**src/rtl/cache_pkg.sv**
```systemverilog
// Shared cache types and defaults used by cache_line and its controller.
package cache_pkg;

  localparam int LSB_BITS_DEF = 7;
  localparam int TTL_BITS_DEF = 8;

  typedef enum logic [2:0] {
    S_IDLE,
    S_SELECT,
    S_FLUSH,
    S_WAITF,
    S_FILL,
    S_WAITL,
    S_DONE
  } state_t;

  function automatic logic [63:0] region_mask(
    input int unsigned lsb
  );
    return ~((64'd1 << lsb) - 64'd1);
  endfunction

endpackage

```
**src/rtl/ttl_min_select.sv**
```systemverilog
// Argmin over the packed line TTLs; ties resolve to the lowest index.
module ttl_min_select #(
  parameter int NUMLINES    = 4,
  parameter int LINEIDXBITS = 2,
  parameter int TTLBITS     = 8
) (
  input  logic [NUMLINES*TTLBITS-1:0] ttl,
  output logic [LINEIDXBITS-1:0]      idx
);

  logic [TTLBITS-1:0] best;

  always_comb begin
    best = ttl[0 +: TTLBITS];
    idx  = '0;
    for (int i = 1; i < NUMLINES; i++) begin
      if (ttl[i*TTLBITS +: TTLBITS] < best) begin
        best = ttl[i*TTLBITS +: TTLBITS];
        idx  = LINEIDXBITS'(i);
      end
    end
  end

endmodule

```
**src/rtl/cache_line_ctrl.sv**
```systemverilog
// Victim selection, flush and refill sequencing for a bank of cache lines.
module cache_line_ctrl
  import cache_pkg::*;
#(
  parameter int NUMLINES    = 4,
  parameter int LINEIDXBITS = 2,
  parameter int ADDRBITS    = 32,
  parameter int LSBBITS     = LSB_BITS_DEF,
  parameter int TTLBITS     = TTL_BITS_DEF
) (
  input  logic                        clk,
  input  logic                        reset,
  input  logic                        dcache_rdreq,
  input  logic                        dcache_wrreq,
  input  logic [ADDRBITS-1:0]         dcache_addr,
  input  logic                        icache_rdreq,
  input  logic [ADDRBITS-1:0]         icache_addr,
  input  logic [NUMLINES-1:0]         line_miss,
  input  logic [NUMLINES-1:0]         line_dirty,
  input  logic [NUMLINES-1:0]         line_ready,
  input  logic [NUMLINES*TTLBITS-1:0] line_ttl,
  input  logic                        mem_busy,
  output logic [NUMLINES-1:0]         line_flush,
  output logic [NUMLINES-1:0]         line_fill,
  output logic                        line_pause,
  output logic [ADDRBITS-1:0]         cache_new_region,
  output logic                        core_stall
);

  localparam logic [ADDRBITS-1:0] RMASK =
    ADDRBITS'(region_mask(LSBBITS));

  state_t                 state;
  logic [LINEIDXBITS-1:0] victim;
  logic [LINEIDXBITS-1:0] min_idx;
  logic [ADDRBITS-1:0]    miss_addr;
  logic                   wait_skip;

  logic                   dreq;
  logic                   allmiss;
  logic [ADDRBITS-1:0]    req_addr;
  logic [NUMLINES-1:0]    victim_oh;

  ttl_min_select #(
    .NUMLINES    (NUMLINES),
    .LINEIDXBITS (LINEIDXBITS),
    .TTLBITS     (TTLBITS)
  ) u_min (
    .ttl (line_ttl),
    .idx (min_idx)
  );

  assign dreq     = dcache_rdreq | dcache_wrreq;
  assign allmiss  = (&line_miss) & (dreq | icache_rdreq);
  assign req_addr = dreq ? dcache_addr : icache_addr;

  assign victim_oh  = NUMLINES'(1) << victim;
  assign line_pause = mem_busy;
  assign core_stall = (state != S_IDLE) | allmiss;

  // Pulses are held off while memory is busy; the FSM waits with them.
  assign line_flush =
    (state == S_FLUSH && !mem_busy) ? victim_oh : '0;
  assign line_fill =
    (state == S_FILL && !mem_busy) ? victim_oh : '0;
  assign cache_new_region =
    (state == S_FILL || state == S_WAITL) ? miss_addr : '0;

  always_ff @(posedge clk or posedge reset) begin
    if (reset) begin
      state     <= S_IDLE;
      victim    <= '0;
      miss_addr <= '0;
      wait_skip <= 1'b0;
    end else begin
      unique case (state)
        S_IDLE: begin
          if (allmiss) begin
            miss_addr <= req_addr & RMASK;
            state     <= S_SELECT;
          end
        end
        S_SELECT: begin
          victim <= min_idx;
          state  <= line_dirty[min_idx] ? S_FLUSH : S_FILL;
        end
        S_FLUSH: begin
          if (!mem_busy) begin
            wait_skip <= 1'b1;
            state     <= S_WAITF;
          end
        end
        S_WAITF: begin
          // Ready is stale on the first cycle after the pulse.
          if (wait_skip) wait_skip <= 1'b0;
          else if (line_ready[victim]) state <= S_FILL;
        end
        S_FILL: begin
          if (!mem_busy) begin
            wait_skip <= 1'b1;
            state     <= S_WAITL;
          end
        end
        S_WAITL: begin
          if (wait_skip) wait_skip <= 1'b0;
          else if (line_ready[victim]) state <= S_DONE;
        end
        S_DONE:  state <= S_IDLE;
        default: state <= S_IDLE;
      endcase
    end
  end

endmodule

```
**config.mk**
```make
export PLATFORM = ihp-sg13g2
export DESIGN_NAME = cache_line_ctrl
export DESIGN_NICKNAME = d
export VERILOG_FILES = /design/src/rtl/cache_pkg.sv /design/src/rtl/ttl_min_select.sv /design/src/rtl/cache_line_ctrl.sv
export SDC_FILE = /design/constraint.sdc
export NUM_CORES = 1
export LEC_CHECK = 0
export ABC_AREA = 1
export BUFFER_PORTS_ARGS = -buffer_cell sg13g2_buf_4
export CORE_ASPECT_RATIO = 0.5
export CORE_MARGIN = 30
export CORE_UTILIZATION = 51
export DETAILED_ROUTE_END_ITERATION = 10
export HOLD_SLACK_MARGIN = 0.12
export PLACE_DENSITY_LB_ADDON = 0.12
export RECOVER_POWER = 25
export SYNTH_ARGS = -nofsm -noshare
export SYNTH_HDL_FRONTEND = slang
export SYNTH_SLANG_ARGS = --single-unit
```
**constraint.sdc**
```tcl
create_clock -name clk -period 3 [get_ports clk]
set_input_delay 0 -clock clk [delete_from_list [all_inputs] [get_ports clk]]
set_output_delay 0 -clock clk [all_outputs]
set_load 0.1 [all_outputs]
```
**ihp-sg13g2_excerpts/config.mk**
```make
# From ihp-sg13g2/config.mk (excerpt)
# A value set with ?= is a default, which the design's own settings replace.
export DONT_USE_CELLS += \
sg13g2_lgcp_1 \
sg13g2_sighold \
sg13g2_slgcp_1 \
sg13g2_dfrbp_2
export IO_PLACER_V ?= Metal2
export IO_PLACER_H ?= Metal3
export MIN_ROUTING_LAYER    ?= Metal2
export MAX_ROUTING_LAYER    ?= Metal5
```
**ihp-sg13g2_excerpts/tech.lef**
```lef
# From ihp-sg13g2/lef/sg13g2_tech.lef (excerpt)
LAYER Metal2
  TYPE ROUTING ;
  DIRECTION VERTICAL ;
  PITCH 0.48 ;
  WIDTH 0.20 ;
END Metal2
LAYER Metal3
  TYPE ROUTING ;
  DIRECTION HORIZONTAL ;
  PITCH 0.42 ;
  WIDTH 0.20 ;
END Metal3
LAYER Metal4
  TYPE ROUTING ;
  DIRECTION VERTICAL ;
  PITCH 0.48 ;
  WIDTH 0.20 ;
END Metal4
LAYER Metal5
  TYPE ROUTING ;
  DIRECTION HORIZONTAL ;
  PITCH 0.42 ;
  WIDTH 0.20 ;
END Metal5
# From ihp-sg13g2/lef/sg13g2_stdcell.lef (excerpt)
SITE CoreSite
  CLASS CORE ;
  SIZE 0.48 BY 3.78 ;
END CoreSite
```
**ihp-sg13g2_excerpts/setRC.tcl**
```tcl
# From ihp-sg13g2/setRC.tcl (excerpt)
# Resistance in kohm and capacitance in pF, per um of wire. Final timing uses extracted values instead.
set_layer_rc -layer Metal2 -resistance 2.53519E-03 -capacitance 1.69121E-04
set_layer_rc -layer Metal3 -resistance 1.54329E-03 -capacitance 1.82832E-04
set_layer_rc -layer Metal4 -resistance 6.31424E-04 -capacitance 1.66454E-04
set_layer_rc -layer Metal5 -resistance 6.84051E-04 -capacitance 8.57431E-05
set_wire_rc -signal -resistance 2.07259E-03 -capacitance 1.73072E-04
set_wire_rc -clock -resistance 2.48603E-03 -capacitance 1.44812E-04
```
**ihp-sg13g2_excerpts/cells.lib**
```liberty
/* Excerpt of the cell library that the flow read, with its values unchanged. Cells: for some kinds
   of gate, the type with the most instances after synthesis of run 1. Some cells of the worst setup
   path after synthesis of run 1 are included. Some of that path's arcs have their delay table, with
   only the index points near the path's slews and loads. The other tables are samples, cut to their
   first index points. Other cells, attributes and tables are omitted. */
/* ihp-sg13g2/lib/sg13g2_stdcell_typ_1p20V_25C.lib */
library (sg13g2_stdcell_typ_1p20V_25C) {
  delay_model : table_lookup;
  capacitive_load_unit (1,pf);
  leakage_power_unit : "1pW";
  time_unit : "1ns";
  voltage_unit : "1V";
  nom_temperature : 25;
  nom_voltage : 1.2;
  operating_conditions (sg13g2_stdcell_typ_1p20V_25C) {
    process : 1;
    temperature : 25;
    voltage : 1.2;
  }
  power_lut_template (POWER_7x7ds1) {
    variable_1 : input_transition_time;
    variable_2 : total_output_net_capacitance;
  }
  lu_table_template (TIMING_DELAY_7x7ds1) {
    variable_1 : input_net_transition;
    variable_2 : total_output_net_capacitance;
  }
  cell (sg13g2_a21oi_1) {
    area : 9.072;
    cell_leakage_power : 114.477;
    pin (Y) {
      direction : "output";
      function : "!((A1*A2)+B1)";
      max_capacitance : 0.3;
      timing () {
        related_pin : "A1";
        timing_sense : negative_unate;
        timing_type : combinational;
        cell_rise (TIMING_DELAY_7x7ds1) {
          index_1 ("0.0186, 0.0966");
          index_2 ("0.001, 0.0234");
          values ( \
            "0.0469102, 0.178703", \
            "0.0726478, 0.211162" \
          );
        }
      }
    }
    pin (A1) {
      direction : "input";
      capacitance : 0.00301392;
    }
    pin (A2) {
      direction : "input";
      capacitance : 0.00304949;
    }
    pin (B1) {
      direction : "input";
      capacitance : 0.00287829;
    }
  }
  cell (sg13g2_buf_8) {
    area : 23.5872;
    pin (X) {
      direction : "output";
      function : "A";
      max_capacitance : 2.4;
      timing () {
        related_pin : "A";
        timing_sense : positive_unate;
        timing_type : combinational;
        cell_fall (TIMING_DELAY_7x7ds1) {
          index_1 ("0.0186, 0.0966");
          index_2 ("0.001, 0.1872, 0.312");
          values ( \
            "0.0630408, 0.128584, 0.164302", \
            "0.100198, 0.166951, 0.202729" \
          );
        }
      }
    }
    pin (A) {
      direction : "input";
      capacitance : 0.00856578;
    }
  }
  cell (sg13g2_inv_1) {
    area : 5.4432;
    cell_leakage_power : 63.0032;
    pin (Y) {
      direction : "output";
      function : "!(A)";
      max_capacitance : 0.3;
    }
    pin (A) {
      direction : "input";
      capacitance : 0.00286745;
    }
  }
  cell (sg13g2_inv_4) {
    area : 10.8864;
    pin (Y) {
      direction : "output";
      function : "!(A)";
      max_capacitance : 1.2;
      timing () {
        related_pin : "A";
        timing_sense : negative_unate;
        timing_type : combinational;
        cell_fall (TIMING_DELAY_7x7ds1) {
          index_1 ("0.0186, 0.0966");
          index_2 ("0.001, 0.0936, 0.156");
          values ( \
            "0.0162646, 0.0721143, 0.106943", \
            "0.0319803, 0.117677, 0.155566" \
          );
        }
      }
    }
    pin (A) {
      direction : "input";
      capacitance : 0.0112211;
    }
  }
  cell (sg13g2_nand2_1) {
    area : 7.2576;
    cell_leakage_power : 81.2456;
    pin (Y) {
      direction : "output";
      function : "!(A*B)";
      max_capacitance : 0.3;
      timing () {
        related_pin : "B";
        timing_sense : negative_unate;
        timing_type : combinational;
        cell_rise (TIMING_DELAY_7x7ds1) {
          index_1 ("0.0186, 0.0966");
          index_2 ("0.001, 0.0234");
          values ( \
            "0.0264791, 0.090237", \
            "0.0522366, 0.133473" \
          );
        }
      }
    }
    pin (A) {
      direction : "input";
      capacitance : 0.00288593;
    }
    pin (B) {
      direction : "input";
      capacitance : 0.00297812;
    }
  }
  cell (sg13g2_nor2_1) {
    area : 7.2576;
    cell_leakage_power : 82.9235;
    pin (Y) {
      direction : "output";
      function : "!(A+B)";
      max_capacitance : 0.3;
      internal_power () {
        related_pin : "B";
        rise_power (POWER_7x7ds1) {
          index_1 ("0.0186, 0.0966, 0.174");
          index_2 ("0.001, 0.0234, 0.039");
          values ( \
            "0.00214703, 0.00254861, 0.00255102", \
            "0.00206685, 0.00230515, 0.00233929", \
            "0.00221496, 0.00228389, 0.00230219" \
          );
        }
      }
    }
    pin (A) {
      direction : "input";
      capacitance : 0.00304068;
    }
    pin (B) {
      direction : "input";
      capacitance : 0.00291906;
    }
  }
  cell (sg13g2_nor2_2) {
    area : 10.8864;
    pin (Y) {
      direction : "output";
      function : "!(A+B)";
      max_capacitance : 0.3;
      timing () {
        related_pin : "B";
        timing_sense : negative_unate;
        timing_type : combinational;
        cell_rise (TIMING_DELAY_7x7ds1) {
          index_1 ("0.0186, 0.0966, 0.174");
          index_2 ("0.001, 0.0234, 0.039");
          values ( \
            "0.0310609, 0.0993172, 0.144975", \
            "0.0515849, 0.133242, 0.179925", \
            "0.062146, 0.161613, 0.212425" \
          );
        }
      }
    }
    pin (A) {
      direction : "input";
      capacitance : 0.00580332;
    }
    pin (B) {
      direction : "input";
      capacitance : 0.00560432;
    }
  }
  cell (sg13g2_o21ai_1) {
    area : 9.072;
    cell_leakage_power : 126.64;
    pin (Y) {
      direction : "output";
      function : "!((A1+A2)*B1)";
      max_capacitance : 0.3;
      internal_power () {
        related_pin : "B1";
        rise_power (POWER_7x7ds1) {
          index_1 ("0.0186, 0.0966, 0.174");
          index_2 ("0.001, 0.0234");
          values ( \
            "0.00172614, 0.00224959", \
            "0.00156982, 0.00200902", \
            "0.00172095, 0.00186158" \
          );
        }
      }
    }
    pin (A1) {
      direction : "input";
      capacitance : 0.00337155;
    }
    pin (A2) {
      direction : "input";
      capacitance : 0.0033406;
    }
    pin (B1) {
      direction : "input";
      capacitance : 0.00320963;
    }
  }
}
```
==> The excerpt's cells in the synthesized netlist of run 1 <==
{ "synth_cells_by_type": {"columns": ["cell_type", "count", "area_um2"], "rows": [
  ["nor2_1", 65, 471.7],
  ["inv_1", 44, 239.5],
  ["nand2_1", 41, 297.6],
  ["o21ai_1", 36, 326.6],
  ["a21oi_1", 33, 299.4],
  ["nor2_2", 3, 32.7],
  ["buf_8", 2, 47.2],
  ["inv_4", 1, 10.9],
  ["types not in the excerpt (15)", 169, 2811.9],
  ["all cells", 394, 4537.4]
]} }

==> Worst setup path after synthesis of run 1, arc by arc <==
OpenSTA, ideal clock, no wires.
{ "synth_path_start": {"kind": "in2reg", "input_arrival_ns": 0.0000} }
{ "synth_path_arcs": {"columns": ["cell_type", "arc", "edges", "input_slew_ns", "output_load_pF", "arc_delay_ns", "out_arrival_ns"], "rows": [
  ["inv_4", "A->Y", "rise->fall", 0.0000, 0.0083, 0.0164, 0.0164],
  ["nor2_2", "B->Y", "fall->rise", 0.0098, 0.0029, 0.0345, 0.0509],
  ["nand2_1", "A->Y", "rise->fall", 0.0285, 0.0029, 0.0411, 0.0919],
  ["nand2_1", "B->Y", "fall->rise", 0.0309, 0.0057, 0.0444, 0.1364],
  ["nand2_2", "A->Y", "rise->fall", 0.0386, 0.0055, 0.0435, 0.1799],
  ["nand2_2", "A->Y", "fall->rise", 0.0363, 0.0057, 0.0320, 0.2119],
  ["nand2_2", "A->Y", "rise->fall", 0.0324, 0.0055, 0.0417, 0.2536],
  ["nand2_2", "A->Y", "fall->rise", 0.0316, 0.0057, 0.0307, 0.2843],
  ["nand2_2", "A->Y", "rise->fall", 0.0302, 0.0055, 0.0411, 0.3254],
  ["nand2_2", "A->Y", "fall->rise", 0.0363, 0.0144, 0.0457, 0.3711],
  ["nand2_2", "A->Y", "rise->fall", 0.0492, 0.0141, 0.0671, 0.4382],
  ["buf_8", "A->X", "fall->fall", 0.0583, 0.0323, 0.0931, 0.5312],
  ["(+18 left out)", null, null, null, null, null, null],
  ["nand2_2", "A->Y", "rise->fall", 0.0305, 0.0055, 0.0412, 1.4142],
  ["nand2_2", "A->Y", "fall->rise", 0.0313, 0.0057, 0.0306, 1.4448],
  ["nand2_2", "A->Y", "rise->fall", 0.0348, 0.0055, 0.0424, 1.4872],
  ["nand2_2", "A->Y", "fall->rise", 0.0340, 0.0057, 0.0314, 1.5186],
  ["nand2_2", "A->Y", "rise->fall", 0.0351, 0.0085, 0.0495, 1.5681],
  ["nand2_2", "A->Y", "fall->rise", 0.0424, 0.0175, 0.0526, 1.6208],
  ["nand2_1", "A->Y", "rise->fall", 0.0573, 0.0055, 0.0623, 1.6830],
  ["nor2b_2", "A->Y", "fall->rise", 0.0501, 0.0057, 0.0536, 1.7366],
  ["nand2_2", "A->Y", "rise->fall", 0.0472, 0.0058, 0.0467, 1.7833],
  ["nand2_1", "B->Y", "fall->rise", 0.0350, 0.0029, 0.0377, 1.8210],
  ["nand2_1", "A->Y", "rise->fall", 0.0286, 0.0030, 0.0419, 1.8628],
  ["a21oi_1", "A1->Y", "fall->rise", 0.0606, 0.0014, 0.0632, 1.9261]
]} }
{ "synth_path_end": {"arrival_time_ns": 1.9261, "t_required_ns": 2.8772, "slack_ns": 0.9511} }

==> impl_metrics.env, run 1 <==
export IMPL_layout_common_cells="141 x buf_4, 65 x nor2_1, 53 x dlygate4sd3_1"
export IMPL_hold_depth=4
export IMPL_drt_antenna_violating_nets=0
export IMPL_hold_viol_final=0
export IMPL_coreArea_um2=8540
export IMPL_insertion_delay_ns=0.22
export IMPL_reg2reg_to="miss_addr[8]$_DFFE_PP0P_"
export IMPL_skew_ns=0.00836
export IMPL_synthDistinctLibCells=23
export IMPL_critPathLaunchType="input pin"
export IMPL_setup_viol=0
export IMPL_fin_crit_ns=2.60
export IMPL_rsz0062_at_grt="no"
export IMPL_synth_cells=394
export IMPL_muxShareOfSynthArea_pct=0
export IMPL_start_util_pct=53.1
export IMPL_cap_viol_max_count=0
export IMPL_drv_fanout=0
export IMPL_topRoutingLayerUsed="Metal5"
export IMPL_crit_required_ns=3.09
export IMPL_hp_class="input pin to register"
export IMPL_wl_metal4_mm=1.02
export IMPL_syn_to_final_growth_pct=65.5
export IMPL_antenna_cells=0
export IMPL_io_pins=156
export IMPL_worst_pin_slew_ns=0.442
export IMPL_clkSlewWorstSetupHoldPaths_ns=0.04
export IMPL_antenna_found_initial=0
export IMPL_swShare_pct=43.3
export IMPL_fin_nets=715
export IMPL_peakVddDrop_uv=7410
export IMPL_dieArea_um2=24500
export IMPL_grt_max_degree=9
export IMPL_vias=3434
export IMPL_synth_compound_area_share_pct=17.0
export IMPL_syn_mean_instance_area_um2=11.5
export IMPL_cpMostUsedCell="nand2_2"
export IMPL_final_util_pct=87.9
export IMPL_cts_made_buffers=9
export IMPL_finalPower_w=0.00245
export IMPL_port_buffers=134
export IMPL_cts_repair_resize_count=0
export IMPL_r2r_start="state[2]$_DFFE_PP0P_"
export IMPL_fillers=243
export IMPL_grt_pass1_wl_mm=25.3
export IMPL_drive_gt1_share_pct=29.2
export IMPL_post_route_period_util_pct=86.7
export IMPL_wl_metal2_mm=9.45
export IMPL_slew_violations=0
export IMPL_slew_headroom_pct=82.4
export IMPL_path_class="input pin to register"
export IMPL_drcViolationCount=0
export IMPL_hp_start="line_ttl[31]"
export IMPL_clkPwrFrac_pct=9.0
export IMPL_r2r_slack_ns=1.42
export IMPL_slowest_stage="dlygate4sd3_1"
export IMPL_worst_slack_ns=0.399
export IMPL_status="completed"
export IMPL_rows=17
export IMPL_tns_ns=0
export IMPL_grt_overflow=0
export IMPL_max_stage_delay_ns=0.40
export IMPL_final_cells=600
export IMPL_max_clock_path_buffers=2
export IMPL_dpl_worst_slack_ns=0.539
export IMPL_ys_ff_latch=31
export IMPL_final_common_cell="buf_4"
export IMPL_grt_pass1_vias=3374
export IMPL_synth_comb_area_leader="simple AND/OR/NAND/NOR gates"
export IMPL_dr_wl_metal3_mm=7.16
export IMPL_arrival_ns=2.69
export IMPL_place_gp_congestion=0.583
export IMPL_wl_per_cell_um=29.4
export IMPL_clock_fmax_mhz=384
export IMPL_comb_power_share_pct=53.4
export IMPL_cp_end_kind="register"
export IMPL_dieWidth_um=193
export IMPL_ff2ff_path_depth=6
export IMPL_min_to="victim[1]$_DFFE_PP0P_"
export IMPL_grt_use_total_pct=9.36
export IMPL_cp_max_fo=8
export IMPL_drt_pre_antenna_iters=4
export IMPL_clock_tree_root_cell="buf_4"
export IMPL_power_internal_w=0.00139
export IMPL_h_tree_depth=3
export IMPL_synth_yosys_warnings=1
export IMPL_viasPerCell=5.72
export IMPL_dp_hpwl_mm=11.5
export IMPL_p_sw_w=0.00106
export IMPL_dp_cells=537
export IMPL_nWellTaps=0
export IMPL_synth_cell_area_um2=4540
export IMPL_fp_dieH_um=127
export IMPL_drt_total_wl_mm=17.6
export IMPL_cts_num_sinks=31
export IMPL_cts_tree="built"
export IMPL_synthSimpleGateAreaFrac_pct=39.1
export IMPL_power_density_nw_per_um2=326
export IMPL_yosysSeqAreaShare_pct=33.5
export IMPL_p_leak_nw=157
export IMPL_synth_xor_xnor_area_share_pct=0
export IMPL_seq_power_share_pct=37.6
export IMPL_drt_iter0_markers=392
==> stage by stage <==
stage	hold WS, ns	area [µm²]
finish	0.140	7510
global route	0.155	7510
CTS	0.123	7520
detailed placement	0.205	6520
global placement	0.204	6520
floorplan	0.162	4580
==> flip-flops by register name, summed over array words and instances, names as in the netlist <==
| register | count |
|---|---|
| wait_skip | 1 |
| miss_addr | 25 |
| state | 3 |
| victim | 2 |
==> logic make-up (layout without fill, tap and decap cells) <==
kind of cell    after synthesis  in the layout
compound gates               82             82
other cells                   1              7
flops                        31             31
simple gates                210            210
buf+inv                      70            270
==> cells in the mapped netlist, drive strengths merged <==
master | count | share of area (%)
dfrbpq | 31 | 33
or2 | 1 | 0.20
tielo | 1 | 0.16
nand3 | 11 | 2.2
nand4 | 2 | 0.48
nand2 | 66 | 13
nor2 | 68 | 11
nor2b | 27 | 5.6
a22oi | 11 | 2.6
o21ai | 36 | 7.2
nor4 | 1 | 0.24
a21oi | 33 | 6.6
nand2b | 29 | 5.8
inv | 48 | 6.0
buf | 22 | 4.2
a21o | 2 | 0.56
nor3 | 5 | 1.0
==> cell type report <==
type                    instances  area, µm²  area share (%)
repair buffers                212       2980            39.7
clock buffers                   9        131            1.74
tie cells                       7       50.8           0.676
flip-flops and latches         31       1520            20.2
inverters                      48        272            3.62
multi-input cells             292       2550            33.9
clock inverters                 1       5.44          0.0725
==> worst max-delay path by stage <==
| stage | start | end | slack, ns | cells after the start |
|---|---|---|---|---|
| 6_report | line_ttl[0] | state[1]$_DFFE_PP0P_ | 0.40 | 38 |
| 5_1_grt | line_ttl[0] | state[1]$_DFFE_PP0P_ | 0.15 | 38 |
| 4_1_cts | line_ttl[0] | state[1]$_DFFE_PP0P_ | 0.41 | 38 |
| 3_5_place_dp | line_ttl[0] | state[2]$_DFFE_PP0P_ | 0.54 | 37 |
| 3_3_place_gp | line_ttl[0] | state[2]$_DFFE_PP0P_ | 0.60 | 37 |
| 2_1_floorplan | line_ttl[0] | state[2]$_DFFE_PP0P_ | 0.95 | 42 |
==> power groups by stage <==
stage	sequential [W]	clock (W)	combinational [W]
after floorplan	0.000887	0	0.000857
after global placement	0.000898	0	0.00116
after detailed placement	0.000907	0	0.00118
after CTS	0.000900	0.000208	0.00124
after global routing	0.000931	0.000235	0.00138
final	0.000920	0.000221	0.00131
==> repair_timing <==
item | 4_1_cts | 5_1_grt
setup buffers | 0 | 0
hold endpoints to repair | 27 | 0
hold buffers | 53 | 0
setup endpoints to repair | 0 | 0
==> worst max-delay path: cells and delay by family <==
kind                   cells  cell delay (ns)
buffers and inverters      4             0.63
AO/OA/AOI/OAI              3             0.34
AND/OR/NAND/NOR           31             1.69
==> per-layer routing <==
layer / up-vias / GRT usage (%)
Metal1: 1672 / -
Metal2: 1582 / 25.4
Metal3: 177 / 13.3
Metal4: 3 / 0.201
Metal5: - / 0
Power figures use the tool's default switching activity.
==> inputs of run 2 (changes only) <==
--- a/config.mk
+++ b/config.mk
@@ -6,7 +6,7 @@
 export NUM_CORES = 1
 export LEC_CHECK = 0
 export ABC_AREA = 1
-export BUFFER_PORTS_ARGS = -buffer_cell sg13g2_buf_4
+export BUFFER_PORTS_ARGS = -buffer_cell sg13g2_buf_2
 export CORE_ASPECT_RATIO = 0.5
 export CORE_MARGIN = 30
 export CORE_UTILIZATION = 51
==> constraint.sdc (replaced) <==
create_clock -name clk -period 3 [get_ports clk]
set_input_delay 0.6 -clock clk [delete_from_list [all_inputs] [get_ports clk]]
set_output_delay 0.6 -clock clk [all_outputs]
set_load 0.1 [all_outputs]
==> run 2 against run 1 <==
Effect of this change:
- first-iteration DRC count is 60% lower
- clock skew is 0.0038 ns lower
- setup slack worse by 0.13 ns
- global-route usage is 2.7 points lower
- fmax is 4.9% lower
- sequential power is 2.3% lower
- sequential cell count stayed put
- hold slack better by 0.16 ns
- clock power is 8% lower
- clock-buffer cell count stayed put
- critical path type unchanged
- highest routed layer is now Metal4
==> impl_metrics.env, run 2 (synthesis results as in run 1) <==
export IMPL_status="completed"
export IMPL_max_clock_path_buffers=2
export IMPL_post_route_period_util_pct=91.2
export IMPL_cap_viol_max_count=0
export IMPL_r2r_start="state[2]$_DFFE_PP0P_"
export IMPL_wl_per_cell_um=22.2
export IMPL_port_buffers=134
export IMPL_critPathLaunchType="input pin"
export IMPL_p_leak_nw=193
export IMPL_rsz0062_at_grt="no"
export IMPL_min_to="miss_addr[19]$_DFFE_PP0P_"
export IMPL_slew_violations=0
export IMPL_dp_hpwl_mm=10.9
export IMPL_hold_depth=2
export IMPL_tns_ns=0
export IMPL_fillers=465
export IMPL_antenna_cells=0
export IMPL_hold_viol_final=0
export IMPL_dieWidth_um=193
export IMPL_arrival_ns=2.83
export IMPL_vias=2785
export IMPL_drt_pre_antenna_iters=4
export IMPL_cpMostUsedCell="nand2_2"
export IMPL_grt_use_total_pct=6.66
export IMPL_hold_buffers=0
export IMPL_slowest_stage="buf_1"
export IMPL_top_register="miss_addr"
export IMPL_clock_tree_root_cell="buf_4"
export IMPL_seq_area_um2=1520
export IMPL_start_util_pct=53.1
export IMPL_fin_crit_ns=2.74
export IMPL_grt_overflow=0
export IMPL_drt_antenna_violating_nets=0
export IMPL_coreArea_um2=8540
export IMPL_drive_gt1_share_pct=32.6
export IMPL_rows=17
export IMPL_insertion_delay_ns=0.22
export IMPL_cts_num_sinks=31
export IMPL_peakVddDrop_uv=5180
export IMPL_top_regs="miss_addr x25, state x3, victim x2"
export IMPL_final_common_cell="buf_2"
export IMPL_skew_ns=0.00455
export IMPL_power_density_nw_per_um2=364
export IMPL_nWellTaps=0
export IMPL_syn_to_final_growth_pct=32.4
export IMPL_multi_input_area_um2=2550
export IMPL_reg2reg_to="miss_addr[17]$_DFFE_PP0P_"
export IMPL_fp_dieH_um=127
export IMPL_path_class="input pin to register"
export IMPL_setup_viol=0
export IMPL_cp_end_kind="register"
export IMPL_drcViolationCount=0
export IMPL_grt_max_degree=9
export IMPL_io_pins=156
export IMPL_cts_tree="built"
export IMPL_viasPerCell=5.01
export IMPL_final_util_pct=70.3
export IMPL_drt_total_wl_mm=12.4
export IMPL_drv_fanout=0
export IMPL_largest_reg_flops=25
export IMPL_crit_required_ns=3.09
export IMPL_clock_fmax_mhz=366
export IMPL_hp_start="miss_addr[19]$_DFFE_PP0P_"
export IMPL_r2r_slack_ns=1.51
export IMPL_clkSlewWorstSetupHoldPaths_ns=0.04
export IMPL_grt_pass1_vias=2745
export IMPL_slew_headroom_pct=71.8
export IMPL_antenna_found_initial=0
export IMPL_worst_pin_slew_ns=0.706
export IMPL_grt_pass1_wl_mm=18.0
export IMPL_drt_iter0_markers=158
export IMPL_h_tree_depth=3
export IMPL_cts_made_buffers=9
export IMPL_place_gp_congestion=0.579
export IMPL_layout_common_cells="137 x buf_2, 65 x nor2_1, 45 x inv_1"
export IMPL_cp_max_fo=6
export IMPL_ff2ff_path_depth=5
export IMPL_fin_nets=671
export IMPL_hp_class="register to register"
export IMPL_dieArea_um2=24500
export IMPL_max_stage_delay_ns=0.13
[run 2: final cells by class]
class,count,share of cell area (%)
tie,7,0.845
clock buffer,9,2.17
inverter,48,4.53
timing repair buffer,168,24.7
clock inverter,1,0.0906
multi-input combinational,292,42.4
sequential,31,25.3
[run 2: per-layer routing]
metal | GRT usage, % | vias to the layer above | wire length [µm]
Metal5 | 0 | - | 0
Metal4 | 0 | 0 | 209
Metal3 | 10.6 | 35 | 5390
Metal2 | 16.7 | 1172 | 6770
Metal1 | - | 1578 | -
[run 2: power by group]
| part | switching (W) | internal (W) |
|---|---|---|
| registers | 0.0000683 | 0.000831 |
| logic | 0.000766 | 0.000320 |
| clock network | 0.0000937 | 0.000110 |
| total | 0.000928 | 0.00126 |
[run 2: metrics by stage]
step / hold slack [ns] / total power, W / worst slack, ns / cell area (µm²) / instances
floorplan: 0.273 / 0.00174 / 0.351 / 4580 / 400
global placement: 0.288 / 0.00198 / 0.00798 / 5860 / 544
detailed placement: 0.293 / 0.00199 / -0.0225 / 5860 / 544
CTS: 0.304 / 0.00220 / 0.201 / 5990 / 554
global route: 0.315 / 0.00232 / 0.0262 / 6010 / 556
finish: 0.300 / 0.00219 / 0.264 / 6010 / 556
[run 2: critical path, delay by kind of cell]
| kind | cells | cell delay (ns) |
|---|---|---|
| AND/OR/NAND/NOR | 33 | 1.73 |
| buffers and inverters | 4 | 0.34 |
| AO/OA/AOI/OAI | 2 | 0.14 |
[run 2: worst max-delay path by stage]
stage | from | end | cells past startpoint
after global routing | line_ttl[1] | state[2]$_DFFE_PP0P_ | 42
final | line_ttl[0] | state[2]$_DFFE_PP0P_ | 39
after global placement | line_ttl[0] | state[2]$_DFFE_PP0P_ | 39
after detailed placement | line_ttl[0] | state[2]$_DFFE_PP0P_ | 42
after CTS | line_ttl[0] | state[2]$_DFFE_PP0P_ | 42
after floorplan | line_ttl[0] | state[2]$_DFFE_PP0P_ | 42
[run 2: what timing repair did]
action	CTS	global route
setup endpoints to repair	0	2
setup buffers	0	2
resized for setup	0	1
hold endpoints to repair	0	0
==> inputs of run 3 (changes only) <==
--- a/config.mk
+++ b/config.mk
@@ -9,7 +9,7 @@
 export BUFFER_PORTS_ARGS = -buffer_cell sg13g2_buf_2
 export CORE_ASPECT_RATIO = 0.5
 export CORE_MARGIN = 30
-export CORE_UTILIZATION = 51
+export CORE_UTILIZATION = 48
 export DETAILED_ROUTE_END_ITERATION = 10
 export HOLD_SLACK_MARGIN = 0.12
 export PLACE_DENSITY_LB_ADDON = 0.12
==> constraint.sdc (replaced) <==
create_clock -name clk -period 3.1 [get_ports clk]
set_input_delay 0.62 -clock clk [delete_from_list [all_inputs] [get_ports clk]]
set_output_delay 0.62 -clock clk [all_outputs]
set_load 0.1 [all_outputs]
==> run 3 against run 2 <==
Effect of this change:
- hold slack about the same
- core utilization fell by 6.3 points
- sequential cell count is the same
- clock-buffer cell count is the same
- die area rose by 3.8%
- sequential share of layout area grew 0.22 points
- final cell count is 1.3% lower
- critical path type unchanged
- largest power group unchanged
==> impl_metrics.env, run 3 (synthesis results as in run 1) <==
export IMPL_start_util_pct=48.8
export IMPL_wl_metal2_mm=7.04
export IMPL_cp_end_kind="register"
export IMPL_hold_buffers=0
export IMPL_cts_tree="built"
export IMPL_worst_pin_slew_ns=0.454
export IMPL_max_clock_path_buffers=2
export IMPL_max_stage_delay_ns=0.15
export IMPL_top_register="miss_addr"
export IMPL_top_regs="miss_addr x25, state x3, victim x2"
export IMPL_slowest_stage="o21ai_1"
export IMPL_antenna_cells=0
export IMPL_cpMostUsedCell="nand2_2"
export IMPL_antenna_found_initial=0
export IMPL_power_density_nw_per_um2=354
export IMPL_stdcell_area_um2=5960
export IMPL_clock_tree_root_cell="buf_4"
export IMPL_worst_slack_ns=0.272
export IMPL_cap_viol_max_count=0
export IMPL_cts_num_sinks=31
export IMPL_grt_pass1_vias=2742
export IMPL_drv_fanout=0
export IMPL_rows=18
export IMPL_syn_to_final_growth_pct=31.3
export IMPL_place_gp_congestion=0.569
export IMPL_io_pins=156
export IMPL_grt_overflow=0
export IMPL_fillers=574
export IMPL_cts_made_buffers=9
export IMPL_final_common_cell="buf_2"
export IMPL_slew_violations=0
export IMPL_dr_wl_metal3_mm=5.07
export IMPL_dp_hpwl_mm=10.8
export IMPL_viasPerCell=4.85
export IMPL_fp_dieH_um=129
export IMPL_drive_gt1_share_pct=32.8
export IMPL_insertion_delay_ns=0.22
export IMPL_slew_headroom_pct=81.9
export IMPL_wl_metal4_um=91
export IMPL_fin_nets=664
export IMPL_drt_antenna_violating_nets=0
export IMPL_layout_common_cells="135 x buf_2, 65 x nor2_1, 44 x inv_1"
export IMPL_grt_pass1_wl_mm=17.8
export IMPL_drt_iter0_markers=129
export IMPL_dpl_instance_area_um2=5790
export IMPL_port_buffers=134
export IMPL_grt_use_total_pct=6.28
export IMPL_skew_ns=0.00240
export IMPL_path_class="input pin to register"
export IMPL_dpl_worst_slack_ns=0.0314
export IMPL_peakVddDrop_uv=8830
export IMPL_cp_max_fo=8
export IMPL_post_route_period_util_pct=91.2
export IMPL_vias=2660
export IMPL_drt_pre_antenna_iters=4
export IMPL_wl_per_cell_um=22.2
export IMPL_grt_max_degree=9
export IMPL_dieArea_um2=25400
export IMPL_nWellTaps=0
export IMPL_tns_ns=0
export IMPL_p_leak_nw=231
export IMPL_largest_reg_flops=25
export IMPL_coreArea_um2=9310
export IMPL_status="completed"
export IMPL_rsz0062_at_grt="no"
export IMPL_drcViolationCount=0
export IMPL_clkSlewWorstSetupHoldPaths_ns=0.04
export IMPL_critPathLaunchType="input pin"
export IMPL_drt_total_wl_mm=12.2
export IMPL_dieWidth_um=198
export IMPL_crit_required_ns=3.20
export IMPL_hold_viol_final=0
export IMPL_h_tree_depth=3
export IMPL_hp_class="register to register"
export IMPL_fin_crit_ns=2.83
export IMPL_setup_viol=0
export IMPL_arrival_ns=2.93
export IMPL_clock_fmax_mhz=354
-- run 3: changes by cell type in the layout (fill, tap and decap cells not counted), sizes merged --
cell and delta:
buf -7
-- run 3: layout make-up --
type                       count  area, µm²  share of cell area (%)
clock buffer                   9        131                    2.19
clock inverter                 1       5.44                  0.0914
tie                            7       50.8                   0.853
timing repair buffer         161       1430                    24.0
sequential                    31       1520                    25.5
inverter                      48        274                    4.60
multi-input combinational    292       2550                    42.8
-- run 3: final timing paths --
path / startpoint / endpoint / slack (ns) / depth (start not counted)
worst max-delay path: line_ttl[0] / state[2]$_DFFE_PP0P_ / 0.27 / 36
worst max register to register: state[2]$_DFFE_PP0P_ / miss_addr[24]$_DFFE_PP0P_ / 1.66 / 6
max in group asynchronous: reset / miss_addr[21]$_DFFE_PP0P_ / 1.84 / 4
worst min-delay path: wait_skip$_DFFE_PP0P_ / wait_skip$_DFFE_PP0P_ / 0.30 / 2
min in group asynchronous: reset / miss_addr[10]$_DFFE_PP0P_ / 0.74 / 2
worst min register to register: wait_skip$_DFFE_PP0P_ / wait_skip$_DFFE_PP0P_ / 0.30 / 2
-- run 3: per-stage QoR --
step                std cells  hold WS (ns)  util [%]  total power [W]
global placement          537         0.285      62.2          0.00191
global route              549         0.316      64.0          0.00223
detailed placement        537         0.291      62.2          0.00192
CTS                       547         0.304      63.7          0.00213
floorplan                 400         0.273         -          0.00169
finish                    549         0.300      64.0          0.00211
-- run 3: critical path: cells and delay by family --
family,cells,cell delay [ns]
compound gates,5,0.51
buf+inv,5,0.43
simple gates,26,1.34
-- run 3: power by group --
group          total (W)  internal, W  switching, W
clock           0.000199     0.000107     0.0000919
combinational    0.00104     0.000309      0.000734
sequential      0.000869     0.000804     0.0000644
-- run 3: repair_timing --
action | CTS | global route
endpoints found under the setup margin | 0 | 2
resized for setup | 0 | 3
setup buffers | 0 | 2
-- run 3: per-layer routing --
layer | GRT usage, % | share of wire (%)
Metal3 | 9.65 | 42
Metal5 | 0 | 0
Metal2 | 16.4 | 58
Metal4 | 0 | 0.75
